--- src/rtl/vga_pkg.sv ---
// Shared types and screen constants for the VGA pixel-port arbiter.
// The defaults describe the 160x120 screen with 3-bit colour.
package vga_pkg;

  typedef enum logic [1:0] {
    StIdle = 2'd0,
    StOwn0 = 2'd1,
    StOwn1 = 2'd2
  } arb_state_e;

  localparam int unsigned SCREEN_XMAX = 159;
  localparam int unsigned SCREEN_YMAX = 119;

  localparam int unsigned VGA_XW = 8;
  localparam int unsigned VGA_YW = 7;
  localparam int unsigned VGA_CW = 3;

endpackage

--- src/rtl/vga_pixel_reg.sv ---
// Registered pixel output stage.
// Out-of-screen pixels still load the coordinate registers but are never plotted.
module vga_pixel_reg
  import vga_pkg::*;
#(
  parameter int unsigned XW   = VGA_XW,
  parameter int unsigned YW   = VGA_YW,
  parameter int unsigned CW   = VGA_CW,
  parameter int unsigned XMAX = SCREEN_XMAX,
  parameter int unsigned YMAX = SCREEN_YMAX,
  parameter int unsigned DW   = 8
) (
  input  logic          clk_i,
  input  logic          rst_i,
  input  logic          xfer_i,
  input  logic [XW-1:0] x_i,
  input  logic [YW-1:0] y_i,
  input  logic [CW-1:0] colour_i,
  output logic [XW-1:0] vga_x_o,
  output logic [YW-1:0] vga_y_o,
  output logic [CW-1:0] vga_colour_o,
  output logic          vga_plot_o,
  output logic [DW-1:0] drop_cnt_o
);

  localparam logic [XW-1:0] XMaxC = XW'(XMAX);
  localparam logic [YW-1:0] YMaxC = YW'(YMAX);

  logic [XW-1:0] x_q, x_d;
  logic [YW-1:0] y_q, y_d;
  logic [CW-1:0] colour_q, colour_d;
  logic          plot_q, plot_d;
  logic [DW-1:0] drop_q, drop_d;
  logic          in_range;

  assign in_range = (x_i <= XMaxC) && (y_i <= YMaxC);

  always_comb begin
    x_d      = x_q;
    y_d      = y_q;
    colour_d = colour_q;
    plot_d   = 1'b0;
    drop_d   = drop_q;
    if (xfer_i) begin
      x_d      = x_i;
      y_d      = y_i;
      colour_d = colour_i;
      plot_d   = in_range;
      // Saturate rather than wrap so a large drop count is never mistaken for a small one.
      if (!in_range && (drop_q != {DW{1'b1}})) begin
        drop_d = drop_q + 1'b1;
      end
    end
  end

  always_ff @(posedge clk_i or posedge rst_i) begin
    if (rst_i) begin
      x_q      <= '0;
      y_q      <= '0;
      colour_q <= '0;
      plot_q   <= 1'b0;
      drop_q   <= '0;
    end else begin
      x_q      <= x_d;
      y_q      <= y_d;
      colour_q <= colour_d;
      plot_q   <= plot_d;
      drop_q   <= drop_d;
    end
  end

  assign vga_x_o      = x_q;
  assign vga_y_o      = y_q;
  assign vga_colour_o = colour_q;
  assign vga_plot_o   = plot_q;
  assign drop_cnt_o   = drop_q;

endmodule

--- src/rtl/vga_plot_arbiter.sv ---
// Two-requester burst arbiter for the VGA adapter pixel-write port.
// A requester owns the port from grant until it transfers a pixel flagged last.
module vga_plot_arbiter
  import vga_pkg::*;
#(
  parameter int unsigned XW   = VGA_XW,
  parameter int unsigned YW   = VGA_YW,
  parameter int unsigned CW   = VGA_CW,
  parameter int unsigned XMAX = SCREEN_XMAX,
  parameter int unsigned YMAX = SCREEN_YMAX,
  parameter int unsigned DW   = 8
) (
  input  logic          CLOCK_50,
  input  logic          Reset,
  input  logic          prio_mode,
  input  logic          r0_valid,
  output logic          r0_ready,
  input  logic [XW-1:0] r0_x,
  input  logic [YW-1:0] r0_y,
  input  logic [CW-1:0] r0_colour,
  input  logic          r0_last,
  input  logic          r1_valid,
  output logic          r1_ready,
  input  logic [XW-1:0] r1_x,
  input  logic [YW-1:0] r1_y,
  input  logic [CW-1:0] r1_colour,
  input  logic          r1_last,
  output logic [XW-1:0] vga_x,
  output logic [YW-1:0] vga_y,
  output logic [CW-1:0] vga_colour,
  output logic          vga_plot,
  output logic          busy,
  output logic          grant,
  output logic [DW-1:0] drop_cnt
);

  arb_state_e    state_q, state_d;
  logic          last_served_q, last_served_d;
  logic          xfer;
  logic [XW-1:0] pix_x;
  logic [YW-1:0] pix_y;
  logic [CW-1:0] pix_colour;

  always_comb begin
    state_d       = state_q;
    last_served_d = last_served_q;
    r0_ready      = 1'b0;
    r1_ready      = 1'b0;
    xfer          = 1'b0;
    pix_x         = r0_x;
    pix_y         = r0_y;
    pix_colour    = r0_colour;
    unique case (state_q)
      StIdle: begin
        if (r0_valid && r1_valid) begin
          // last_served=1 means requester 1 went last, so round-robin favours 0.
          state_d = (prio_mode || last_served_q) ? StOwn0 : StOwn1;
        end else if (r0_valid) begin
          state_d = StOwn0;
        end else if (r1_valid) begin
          state_d = StOwn1;
        end
      end
      StOwn0: begin
        r0_ready = 1'b1;
        xfer     = r0_valid;
        if (r0_valid && r0_last) begin
          state_d       = StIdle;
          last_served_d = 1'b0;
        end
      end
      StOwn1: begin
        r1_ready   = 1'b1;
        xfer       = r1_valid;
        pix_x      = r1_x;
        pix_y      = r1_y;
        pix_colour = r1_colour;
        if (r1_valid && r1_last) begin
          state_d       = StIdle;
          last_served_d = 1'b1;
        end
      end
      default: state_d = StIdle;
    endcase
  end

  always_ff @(posedge CLOCK_50 or posedge Reset) begin
    if (Reset) begin
      state_q       <= StIdle;
      last_served_q <= 1'b1;
    end else begin
      state_q       <= state_d;
      last_served_q <= last_served_d;
    end
  end

  assign busy  = (state_q != StIdle);
  assign grant = (state_q == StOwn1);

  vga_pixel_reg #(
    .XW  (XW),
    .YW  (YW),
    .CW  (CW),
    .XMAX(XMAX),
    .YMAX(YMAX),
    .DW  (DW)
  ) u_pixel_reg (
    .clk_i       (CLOCK_50),
    .rst_i       (Reset),
    .xfer_i      (xfer),
    .x_i         (pix_x),
    .y_i         (pix_y),
    .colour_i    (pix_colour),
    .vga_x_o     (vga_x),
    .vga_y_o     (vga_y),
    .vga_colour_o(vga_colour),
    .vga_plot_o  (vga_plot),
    .drop_cnt_o  (drop_cnt)
  );

endmodule

--- config.mk ---
export PLATFORM = asap7
export DESIGN_NAME = vga_plot_arbiter
export DESIGN_NICKNAME = d
export VERILOG_FILES = /design/src/rtl/vga_pkg.sv /design/src/rtl/vga_pixel_reg.sv /design/src/rtl/vga_plot_arbiter.sv
export SDC_FILE = /design/constraint.sdc
export NUM_CORES = 1
export LEC_CHECK = 0
export BUFFER_PORTS_ARGS = -buffer_cell BUFx2_ASAP7_75t_R
export CORE_MARGIN = 1.5
export CORE_UTILIZATION = 54
export CORNER = BC
export DETAILED_ROUTE_END_ITERATION = 7
export GPL_ROUTABILITY_DRIVEN = 0
export PLACE_DENSITY = 0.95
export SLEW_MARGIN = 10
export SYNTH_ARGS = -nofsm -noshare
export SYNTH_HDL_FRONTEND = slang
export SYNTH_SLANG_ARGS = --single-unit
--- constraint.sdc ---
# times in ps, capacitances in fF
create_clock -name CLOCK_50 -period 500 [get_ports CLOCK_50]
set_input_delay 50 -clock CLOCK_50 [delete_from_list [all_inputs] [get_ports CLOCK_50]]
set_output_delay 50 -clock CLOCK_50 [all_outputs]
set_load 0.5 [all_outputs]
* After elaboration in Yosys (flattened, before gate mapping) *
Cells that the tools add are included.

cells by class
  multiply operators = 0
  shift-type cells = 0
  div/mod/pow operators = 0
  equal/unequal tests = 6
  $add $sub $neg = 1
  reduce and logical (&&, ||, !) cells = 13
  order comparisons = 2
  multiplexer cells = 17
  bitwise logic cells = 0

operator list
  kind                                                 count
  two-way mux 2 bit                                    6
  adder 8 x 1 -> 8 bit, second input constant          1
  <= comparator 8 bit, second input constant           1
  two-way mux 8 bit                                    1
  != test 8 bit, second input constant                 1
  <= comparator 7 bit, second input constant           1
  two-way mux 7 bit                                    1
  one-hot mux 2 bit (3 select lines)                   1
  AND reduction 3 bit                                  2
  logical AND 1 bit                                    5
  two-way mux 1 bit                                    5
  != test 4 bit, second input constant                 1
  one-hot mux 1 bit (2 select lines)                   2
  nonzero test 2 bit                                   2
  two-way mux 3 bit                                    1
  equality test 2 x 1 -> 1 bit, second input constant  1
  equality test 2 bit, second input constant           1
  zero test 2 bit                                      1
  != test 2 x 1 -> 1 bit, second input constant        1
  != test 2 bit, second input constant                 1
  AND reduction 2 bit                                  1
  zero test 1 bit                                      1
  logical OR 1 bit                                     1

storage, ports and cells
  ROM bits = 0
  input port bits = 43
  bits in writable memories = 0
  memories = 0
  bits in registers = 30
  bits in latches = 0

* Longest topological paths before layout *
Gate-level depths: netlist of run 1.

  depth in word-level cells = 7
  gate-level depth with buffers = 7
  mapped depth without buffers = 7

* Cells and area by module *
Synthesis of run 1 repeated with hierarchy kept, for this count alone.

second synthesis, totals
  cell total of the unflattened synthesis = 210
  area total of the unflattened synthesis = 26.419 µm²

modules (own cells, without submodules)
  module            cells an instance  area an instance (µm²)  instances
  vga_pixel_reg     140                18.939                  1
  vga_plot_arbiter  70                 7.480                   1

* Worst setup path after synthesis of run 1 *
Ideal clock, no wire load.

  path kind = register to register
  from = register state_q[0]
  to = register u_pixel_reg.drop_q[3], in the netlist u_pixel_reg.drop_cnt_o[3]
  setup time = 15.4 ps
  setup slack = 319.0 ps
  buffers on the path = 0
  stages on the path, launching flop included = 7
  arrival = 165.6 ps
  cells stage by stage = DFFASRHQNx1 -> INVx2 -> AND2x2 -> AO22x2 -> OA21x2 -> AND4x1 -> XNOR2x1

on the way
  cells in the longest elaborated chain, start to end = 7
  elaborated cells between the ends (all ways) = 11
  those cells by class = 2 x order compare; 2 x eq/ne; 3 x mux; 4 x reduce/logical

ends and longest elaborated chain
  element                                                     RTL line                RTL
  start, declared                                             vga_plot_arbiter.sv:37  arb_state_e state_q, state_d;
  start signal, assigned                                      vga_plot_arbiter.sv:89  state_q <= StIdle;
  start signal, assigned                                      vga_plot_arbiter.sv:92  state_q <= state_d;
  equality test 2 bit                                         vga_plot_arbiter.sv:53  unique case (state_q)
  two-way mux 8 bit or two-way mux 7 bit (tied branches)      vga_plot_arbiter.sv:53
  <= comparator 8 bit or <= comparator 7 bit (tied branches)  vga_pixel_reg.sv:36     assign in_range = (x_i <= XMaxC) && (y_i <= YMaxC);
  logical AND 1 bit                                           vga_pixel_reg.sv:36
  zero test 1 bit                                             vga_pixel_reg.sv:50     if (!in_range && (drop_q != {DW{1'b1}})) begin
  logical AND 1 bit                                           vga_pixel_reg.sv:50
  AND reduction 2 bit (no line) *                             -
  end signal, assigned                                        vga_pixel_reg.sv:68     drop_q <= drop_d;
  end, declared                                               vga_pixel_reg.sv:33     logic [DW-1:0] drop_q, drop_d;

Mark *: on every way between the ends. The rest lies on a longest branch, timed or not.
A chain may end at the register's enable or synchronous reset.

* Worst setup path after layout of run 1 *
  from = register state_q[0]
  to = register u_pixel_reg.drop_q[1], in the netlist u_pixel_reg.drop_cnt_o[1]

Same word-level chain as after synthesis.

==> results of run 1 <==
-- kinds of logic (layout without fill, tap and decap cells) --
kind of cell / count (synthesis) / in the layout
and+or+nand+nor: 61 / 61
DFF: 30 / 30
other: 1 / 30
AOI/OAI and AO/OA: 48 / 48
buffers and inverters: 47 / 118
xor gates and xnor gates: 5 / 5
-- sequential cells by signal, summed over array words and instances, names as in the netlist --
name,flops
u_pixel_reg.vga_colour_o,3
state_q,2
u_pixel_reg.vga_y_o,7
u_pixel_reg.drop_cnt_o,8
last_served_q,1
u_pixel_reg.vga_plot_o,1
u_pixel_reg.vga_x_o,8
-- power groups by stage --
| stage | Combinational, mW | Clock (mW) | Sequential, mW |
|---|---|---|---|
| 2_1_floorplan | 0.197 | 0 | 0.171 |
| 3_3_place_gp | 0.246 | 0 | 0.180 |
| 3_5_place_dp | 0.250 | 0 | 0.182 |
| 4_1_cts | 0.250 | 0.0741 | 0.179 |
| 5_1_grt | 0.263 | 0.0768 | 0.181 |
| 6_report | 0.249 | 0.0736 | 0.179 |
-- Yosys cell counts --
master       instances
AOI21x1              3
TIEHIx1              1
OA21x2               1
AND2x2              19
NAND2x2              1
OR4x1                1
INVx3                1
OR2x2                3
XNOR2x2              2
NAND3x1              1
AND4x1               4
AO22x2               1
OR3x1                2
INVx1               33
BUFx2               10
AND5x1               1
DFFASRHQNx1         30
INVx2                3
NAND2x1              2
OA211x2              1
AND3x1              23
AO32x1               1
NOR2x1               4
AO21x1              37
OAI21x1              1
XNOR2x1              3
AOI211x1             3
-- worst max-delay path, stage by stage, from the launching register on --
cell,delay (ps)
DFFASRHQNx1,98
NAND2x2,46
INVx3,19
AO22x2,41
OA21x2,29
AND3x1,26
XNOR2x1,17
-- area by class of cell --
| cell class | count | area (sq um) |
|---|---|---|
| Sequential cell | 30 | 11.37 |
| Inverter | 37 | 1.691 |
| Clock inverter | 1 | 0.07290 |
| Timing Repair Buffer | 73 | 5.322 |
| Clock buffer | 7 | 0.8311 |
| Tap cell | 48 | 1.400 |
| Fill cell | 251 | 10.61 |
| Tie cell | 30 | 1.312 |
| Multi-Input combinational cell | 114 | 11.12 |
-- metal layers --
| layer | track usage, % | vias up | share of wire [%] |
|---|---|---|---|
| M1 | - | 785 | - |
| M2 | 13.82 | 1073 | 34 |
| M3 | 13.55 | 172 | 46 |
| M4 | 4.080 | 40 | 13 |
| M5 | 3.145 | 0 | 6.3 |
| M6 | 0 | 0 | 0 |
| M7 | 0 | - | 0 |
-- stage by stage --
step	utilization (%)	instances	cell area [sq um]	hold slack, ps
4_1_cts	75.73	340	33.13	28.21
3_3_place_gp	73.67	332	32.22	41.89
3_5_place_dp	73.67	332	32.22	42.28
6_report	75.73	340	33.13	29.18
5_1_grt	75.73	340	33.13	27.26
2_1_floorplan	-	221	26.23	39.58
-- path summary, 6_finish.rpt --
check,cells after the start,start,end,slack (ps)
min in group asynchronous,2,Reset,u_pixel_reg.vga_plot_o$_DFF_PP0_,56
worst min register to register,1,u_pixel_reg.drop_cnt_o[6]$_DFFE_PP0P_,u_pixel_reg.drop_cnt_o[7]$_DFFE_PP0P_,40
max in group asynchronous,2,Reset,last_served_q$_DFFE_PP1P_,376
worst max register to register,6,state_q[0]$_DFFE_PP0P_,u_pixel_reg.drop_cnt_o[1]$_DFFE_PP0P_,199
worst min-delay path,2,r1_last,last_served_q$_DFFE_PP1P_,29
worst max-delay path,6,state_q[0]$_DFFE_PP0P_,u_pixel_reg.drop_cnt_o[1]$_DFFE_PP0P_,199
-- cells in the final DEF (no fill, tap or decap) --
cell,synthesis,routed
BUFx2,10,78
AO21x1,37,37
INVx1,33,33
DFFASRHQNx1,30,30
TIEHIx1,1,30
AND3x1,23,23
AND2x2,19,19
AND4x1,4,4
NOR2x1,4,4
INVx2,3,3
OR2x2,3,3
AOI211x1,3,3
AOI21x1,3,3
XNOR2x1,3,3
INVx3,1,2
OR3x1,2,2
NAND2x1,2,2
XNOR2x2,2,2
BUFx12,0,2
NAND2x2,1,1
AO22x2,1,1
OR4x1,1,1
NAND3x1,1,1
OAI21x1,1,1
AO32x1,1,1
OA211x2,1,1
OA21x2,1,1
AND5x1,1,1
==> flow_summary.toml, run 1 <==
[power]
p_sw_share_pct = 36.37
seqPwrFrac_pct = 35.6
power_uw = 501.7
vdd_drop_max_uv = 2422
power.leakage_nw = 16.26
switchingPower_uw = 182.5
pwr-share-comb_pct = 49.7
p_int_uw = 319.2
power_density_nw_per_um2 = 15140
pwr-share-clk_pct = 14.7

[synth]
synthXorXnorAreaFrac_pct = 3.388
synth_compound_area_share_pct = 18.87
syn-cell-area_sq_um = 24.96
synth_top_area_share_pct = 45.56
yosys.area_share.adder_pct = 0
syn_inst = 192
synthSimpleGateAreaFrac_pct = 22.31
synth-seq-cells = 30
synth_cell_type_count = 27
synth.avg_cell_area_sq_um = 0.1300
synth_area_leader_cell = "DFFASRHQNx1"
synth_comb_area_leader = "simple AND/OR/NAND/NOR gates"
yosysSeqAreaShare_pct = 45.56
yosysWarnings = 1
ys_top_cells_by_area = "DFFASRHQNx1, AO21x1, AND3x1, AND2x2, INVx1"

[timing]
worst_slack_ps = 199.0
hold_viol = 0
period_share_pct = 60.20
relSlewSlack_pct = 42.05
tightest_slew_ps = 185.4
fin_tns_setup_ps = 0
skew_ps = 3.500
setup_viol = 0
fmax_ghz = 3.322
slew_violations = 0
rsz0062_at_grt = "no"
min_period_ps = 301.0

[clock_network]
cts_hold_buf = 0
numCtsBuffers = 5
cts_setup_buffers = 0
clock_latency_ps = 37
cts_htree_levels = 2
clk_pin_slew_ps = 22
cts_tree = "done"
cts_resized = 0
clock_sinks = 30
clockBufferDepth = 2
clock-root-buffer = "BUFx2"

[layout]
layout.nets = 334
syn_to_final_growth_pct = 32.71
layout-drive-gt1-share_pct = 38.70
antenna-diode-count = 0

[placed_design]
io_buffers = 73
place_ws_ps = 208.9
hpwl_microns = 458

[detailed_routing]
drt-m2-wl_microns = 191
wl_m3_microns = 257
viasPerCell = 6.088
wire_per_inst_microns = 1.641
drc = 0
ant_nets = 0
dr.first_iter.drc_count = 34
firstDrtPassIters = 2
wirelength_microns = 558
dr_wl_m4_microns = 73
num_vias = 2070

[floorplan]
initial_core_util_pct = 57.07
die_area_sq_um = 96.00
die_w_microns = 9.798
core_area_sq_um = 43.74
ios = 74
rows = 24
die_y_microns = 9.798

[critical_path]
critPathCaptureType = "register"
start_kind = "register"
worstSetupPathType = "register to register"
cp_max_fo = 23
cp.required_ps = 524
worstPathArrival_ps = 325

[global_route]
grt_start_max_net_pins = 31
groute.usage.overall_pct = 7.046
grt_pass1_vias = 1935
grt_pass1_wl_microns = 891
overflow = 0

[min_path]
hold_class = "input pin to register"

[job]
cap_viol_max_count = 0

[status]
status = "finished, final reports clean"
Note: power is estimated with default switching activity, not from simulation.
==> inputs of run 2 (changes only) <==
CORE_UTILIZATION = 50   (was 54)
PLACE_DENSITY = 0.91   (was 0.95)
clock period = 280 ps   (was 500 ps; I/O delays follow)
==> flow_summary.toml, run 2 (synthesis gave the netlist of run 1 again) <==
[floorplan]
initial_core_util_pct = 52.68
die_area_sq_um = 101.3
core_area_sq_um = 47.39
rows = 25
die_y_microns = 10.07
die_w_microns = 10.07
ios = 74

[global_route]
overflow = 0
grt_start_max_net_pins = 23
groute.usage.overall_pct = 7.153
grt_pass1_wl_microns = 918
grt_pass1_vias = 1938

[detailed_routing]
num_vias = 2009
ant_nets = 0
viasPerCell = 5.806
drc = 0
wirelength_microns = 573
wire_per_inst_microns = 1.656
firstDrtPassIters = 3
dr.first_iter.drc_count = 8

[timing]
rsz0062_at_grt = "no"
fmax_ghz = 4.200
worst_slack_ps = 41.89
slew_violations = 0
skew_ps = 2.944
relSlewSlack_pct = 75.17
fin_tns_setup_ps = 0
hold_viol = 0
tightest_slew_ps = 79.45
min_period_ps = 238.1
period_share_pct = 85.04
holdWs_ps = 3.180
setup_viol = 0

[clock_network]
cts_hold_buf = 0
clock-root-buffer = "BUFx2"
clockBufferDepth = 2
cts_resized = 0
clock_sinks = 30
clk_pin_slew_ps = 21
cts_tree = "done"
clock_latency_ps = 37
cts_setup_buffers = 0
numCtsBuffers = 5
cts_htree_levels = 2

[critical_path]
start_kind = "register"
cp.required_ps = 303
worstSetupPathType = "register to register"
worstPathArrival_ps = 261
cp_max_fo = 22
critPathCaptureType = "register"

[power]
power.leakage_nw = 16.49
power_density_nw_per_um2 = 26710
vdd_drop_max_uv = 6486

[layout]
layout-drive-gt1-share_pct = 39.53
antenna-diode-count = 0
final_common_cell = "BUFx2"
syn_to_final_growth_pct = 34.11
fillerInstances = 271
area.sequential_sq_um = 11.37
layout.nets = 338
mostFrequentLayoutCells = "BUFx2, AO21x1, INVx1"
multi_input_area_sq_um = 11.12

[job]
cap_viol_max_count = 0

[status]
status = "finished, final reports clean"

[placed_design]
place_ws_ps = 50.47
io_buffers = 73
hpwl_microns = 479.9

[min_path]
hold_class = "input pin to async pin"
==> run 2: changes by cell type in the layout (fill, tap and decap cells not counted) <==
cell and delta:
BUFx3 +4, BUFx2 +1, BUFx12 -1, INVx3 -1, BUFx8 +1
==> run 2: layer usage <==
metal  global-route usage (%)  wire length, microns  vias to the layer above
M3                      13.87                   264                      162
M2                      14.23                   180                     1012
M7                          0                     0                        -
M1                          -                     -                      793
M5                      3.044                    39                        0
M6                          0                     0                        0
M4                      3.948                    88                       42
==> run 2: path summary, 6_finish.rpt <==
kind / from / to / slack (ps) / depth (start not counted)
setup / recovery: state_q[0]$_DFFE_PP0P_ / u_pixel_reg.drop_cnt_o[5]$_DFFE_PP0P_ / 42 / 6
hold / removal: Reset / u_pixel_reg.drop_cnt_o[6]$_DFFE_PP0P_ / 3 / 2
setup reg to reg: state_q[0]$_DFFE_PP0P_ / u_pixel_reg.drop_cnt_o[5]$_DFFE_PP0P_ / 42 / 6
hold reg to reg: u_pixel_reg.drop_cnt_o[3]$_DFFE_PP0P_ / u_pixel_reg.drop_cnt_o[3]$_DFFE_PP0P_ / 43 / 1
max in group asynchronous: Reset / u_pixel_reg.vga_x_o[0]$_DFFE_PP0P_ / 219 / 3
min in group CLOCK_50: r1_last / last_served_q$_DFFE_PP1P_ / 8 / 2
==> run 2: per-stage QoR <==
stage | util, % | power [mW] | area, sq um | cells
floorplan | - | 0.6564 | 26.23 | 221
global placement | 68.86 | 0.7723 | 32.63 | 338
detailed placement | 68.86 | 0.7804 | 32.63 | 338
CTS | 70.65 | 0.8999 | 33.48 | 346
global route | 70.65 | 0.9320 | 33.48 | 346
finish | 70.65 | 0.8943 | 33.48 | 346
==> run 2: area by class of cell <==
cell class / count / area share [%]
clock buffer: 8 / 2.526
inverter: 37 / 5.052
multi-input combinational: 114 / 33.23
sequential: 30 / 33.97
tap: 50 / 4.355
tie: 30 / 3.920
timing repair buffer: 77 / 16.94
==> run 2: report_power, final <==
group	internal [mW]	leakage, nW	switching, mW
logic	0.241	12.4	0.221
clock network	0.0683	0.641	0.0533
registers	0.261	3.48	0.0492
==> run 2: worst max-delay path: stages, from the launching register on <==
cell	delay (ps)
DFFASRHQNx1	74
INVx2	14
AND2x2	20
AO22x2	36
OA21x2	29
AND4x1	27
XNOR2x1	17
==> inputs of run 3 (changes only) <==
ABC_AREA = 1   (was unset)
CORE_UTILIZATION = 53   (was 50)
PLACE_DENSITY = 0.93   (was 0.91)
==> flow_summary.toml, run 3 <==
[synth]
syn-cell-area_sq_um = 30.08
ys.flop_type = "DFFASRHQNx1"
synth-seq-cells = 30
ys_top_cells_by_area = "DFFASRHQNx1, AO21x1, INVx1, AND2x2, NAND2x1"
syn_inst = 226
yosysSeqAreaShare_pct = 37.81
synth.most_common_cell = "INVx1"
synth_common_cells = "INVx1, AO21x1, DFFASRHQNx1"
synth_cell_type_count = 26
synth_top_area_share_pct = 37.81
postSynth.asyncResetShare_pct = 100.0
synth.avg_cell_area_sq_um = 0.1331
synth_area_leader_cell = "DFFASRHQNx1"
yosysWarnings = 1

[critical_path]
worstSetupPathType = "register to register"
worstPathArrival_ps = 266
cp_max_fo = 21
cp.required_ps = 304
rr_worst_depth = 8
critPathCaptureType = "register"
cp-startpoint = "state_q[1]$_DFFE_PP0P_"
start_kind = "register"
r2r-start = "state_q[1]$_DFFE_PP0P_"

[layout]
post-route-util_pct = 70.40
layout-drive-gt1-share_pct = 39.16
syn_to_final_growth_pct = 28.06
layout.nets = 374
final_common_cell = "BUFx2"
mostFrequentLayoutCells = "BUFx2, INVx1, AO21x1"
antenna-diode-count = 0

[power]
power.leakage_nw = 19.29
vdd_drop_max_uv = 7442
power_mw = 1.122
pwr-share-comb_pct = 59.8
pwr-share-clk_pct = 11.9
power_density_nw_per_um2 = 29120
switchingPower_uw = 464.9
p_int_uw = 656.8
seqPwrFrac_pct = 28.3
p_sw_share_pct = 41.45

[clock_network]
cts_tree = "done"
clock-root-buffer = "BUFx2"
clock_latency_ps = 37
clock_sinks = 30
cts_htree_levels = 2
numCtsBuffers = 5
cts_hold_buf = 0
cts_setup_buffers = 0
clockBufferDepth = 2
clk_pin_slew_ps = 23
cts_resized = 0

[timing]
hold_viol = 0
period_share_pct = 86.62
rsz0062_at_grt = "no"
tightest_slew_ps = 146.2
relSlewSlack_pct = 54.30
skew_ps = 3.422
setup_viol = 0
holdWs_ps = 3.094
fmax_ghz = 4.123
fin_tns_setup_ps = 0
min_period_ps = 242.5
slew_violations = 0

[global_route]
grt_pass1_wl_mm = 1.076
grt_pass1_vias = 2219
grt_start_max_net_pins = 23
overflow = 0
groute.usage.overall_pct = 7.643

[min_path]
hold_class = "input pin to register"
min_from = "r1_last"
min_path_cells = 3

[detailed_routing]
top_layer_used = "M5"
viasPerCell = 5.904
dr_wl_m4_microns = 54
dr.first_iter.drc_count = 17
drt-m2-wl_microns = 227
ant_nets = 0
drc = 0
firstDrtPassIters = 3
num_vias = 2279
wire_per_inst_microns = 1.759
wirelength_microns = 679
wl_m3_microns = 332

[floorplan]
core_area_sq_um = 54.72
rows = 27
die_w_microns = 10.53
ios = 74
die_y_microns = 10.53
initial_core_util_pct = 54.97
die_area_sq_um = 110.9

[placed_design]
io_buffers = 73
hpwl_microns = 554

[job]
cap_viol_max_count = 0

[status]
status = "finished, final reports clean"
[run 3: changes by cell type in the layout (fill, tap and decap cells not counted), sizes merged, moves of 6 or more]
cell	before	now
NOR3	0	6
NAND2	3	21
OAI21	1	11
NOR2	4	18
AND3	23	12
[run 3: through the flow]
step	cell area, sq um	setup WS [ps]	instances
2_1_floorplan	31.35	74.21	255
3_3_place_gp	37.62	50.99	378
3_5_place_dp	37.62	43.13	378
4_1_cts	38.52	39.02	386
5_1_grt	38.52	28.59	386
6_report	38.52	37.45	386
[run 3: logic make-up after synthesis]
family                    synth area share [%]
DFF                                      37.81
xor gates and xnor gates                 2.666
and+or+nand+nor                          29.57
buffers and inverters                    10.23
AOI/OAI and AO/OA                        19.58
other                                   0.1454
[run 3: power by group through the flow]
stage	combinational, mW	clock [mW]	sequential [mW]
after global placement	0.660	0	0.321
after global routing	0.704	0.138	0.322
after CTS	0.674	0.134	0.317
final	0.671	0.134	0.317
after floorplan	0.555	0	0.314
after detailed placement	0.670	0	0.323
[run 3: area by class of cell]
cell class / instances / area (sq um)
Tie cell: 30 / 1.312
Clock buffer: 7 / 0.8311
Fill cell: 278 / 16.20
Inverter: 41 / 1.925
Timing Repair Buffer: 79 / 5.847
Sequential cell: 30 / 11.37
Multi-Input combinational cell: 144 / 15.59
Tap cell: 54 / 1.575
Clock inverter: 1 / 0.07290
[run 3: critical path, stage by stage (launching register included)]
cell and delay (ps):
DFFASRHQNx1 62, INVx8 23, NOR2x2 14, NAND2x1 14, OA21x2 25, INVx2 23
OAI21x1 31, NOR3x1 20, NOR2x1 11
[run 3: metal layers]
metal | vias up | GRT usage [%]
M1 | 892 | -
M3 | 150 | 15.06
M7 | - | 0
M5 | 0 | 4.796
M4 | 54 | 2.410
M6 | 0 | 0
M2 | 1183 | 15.18
[run 3: worst paths after layout]
path	end	slack, ps
max	u_pixel_reg.drop_cnt_o[3]$_DFFE_PP0P_	37
max reg2reg	u_pixel_reg.drop_cnt_o[3]$_DFFE_PP0P_	37
min reg2reg	last_served_q$_DFFE_PP1P_	38
min	last_served_q$_DFFE_PP1P_	3
max in group asynchronous	u_pixel_reg.vga_plot_o$_DFF_PP0_	191
min in group asynchronous	u_pixel_reg.drop_cnt_o[3]$_DFFE_PP0P_	22
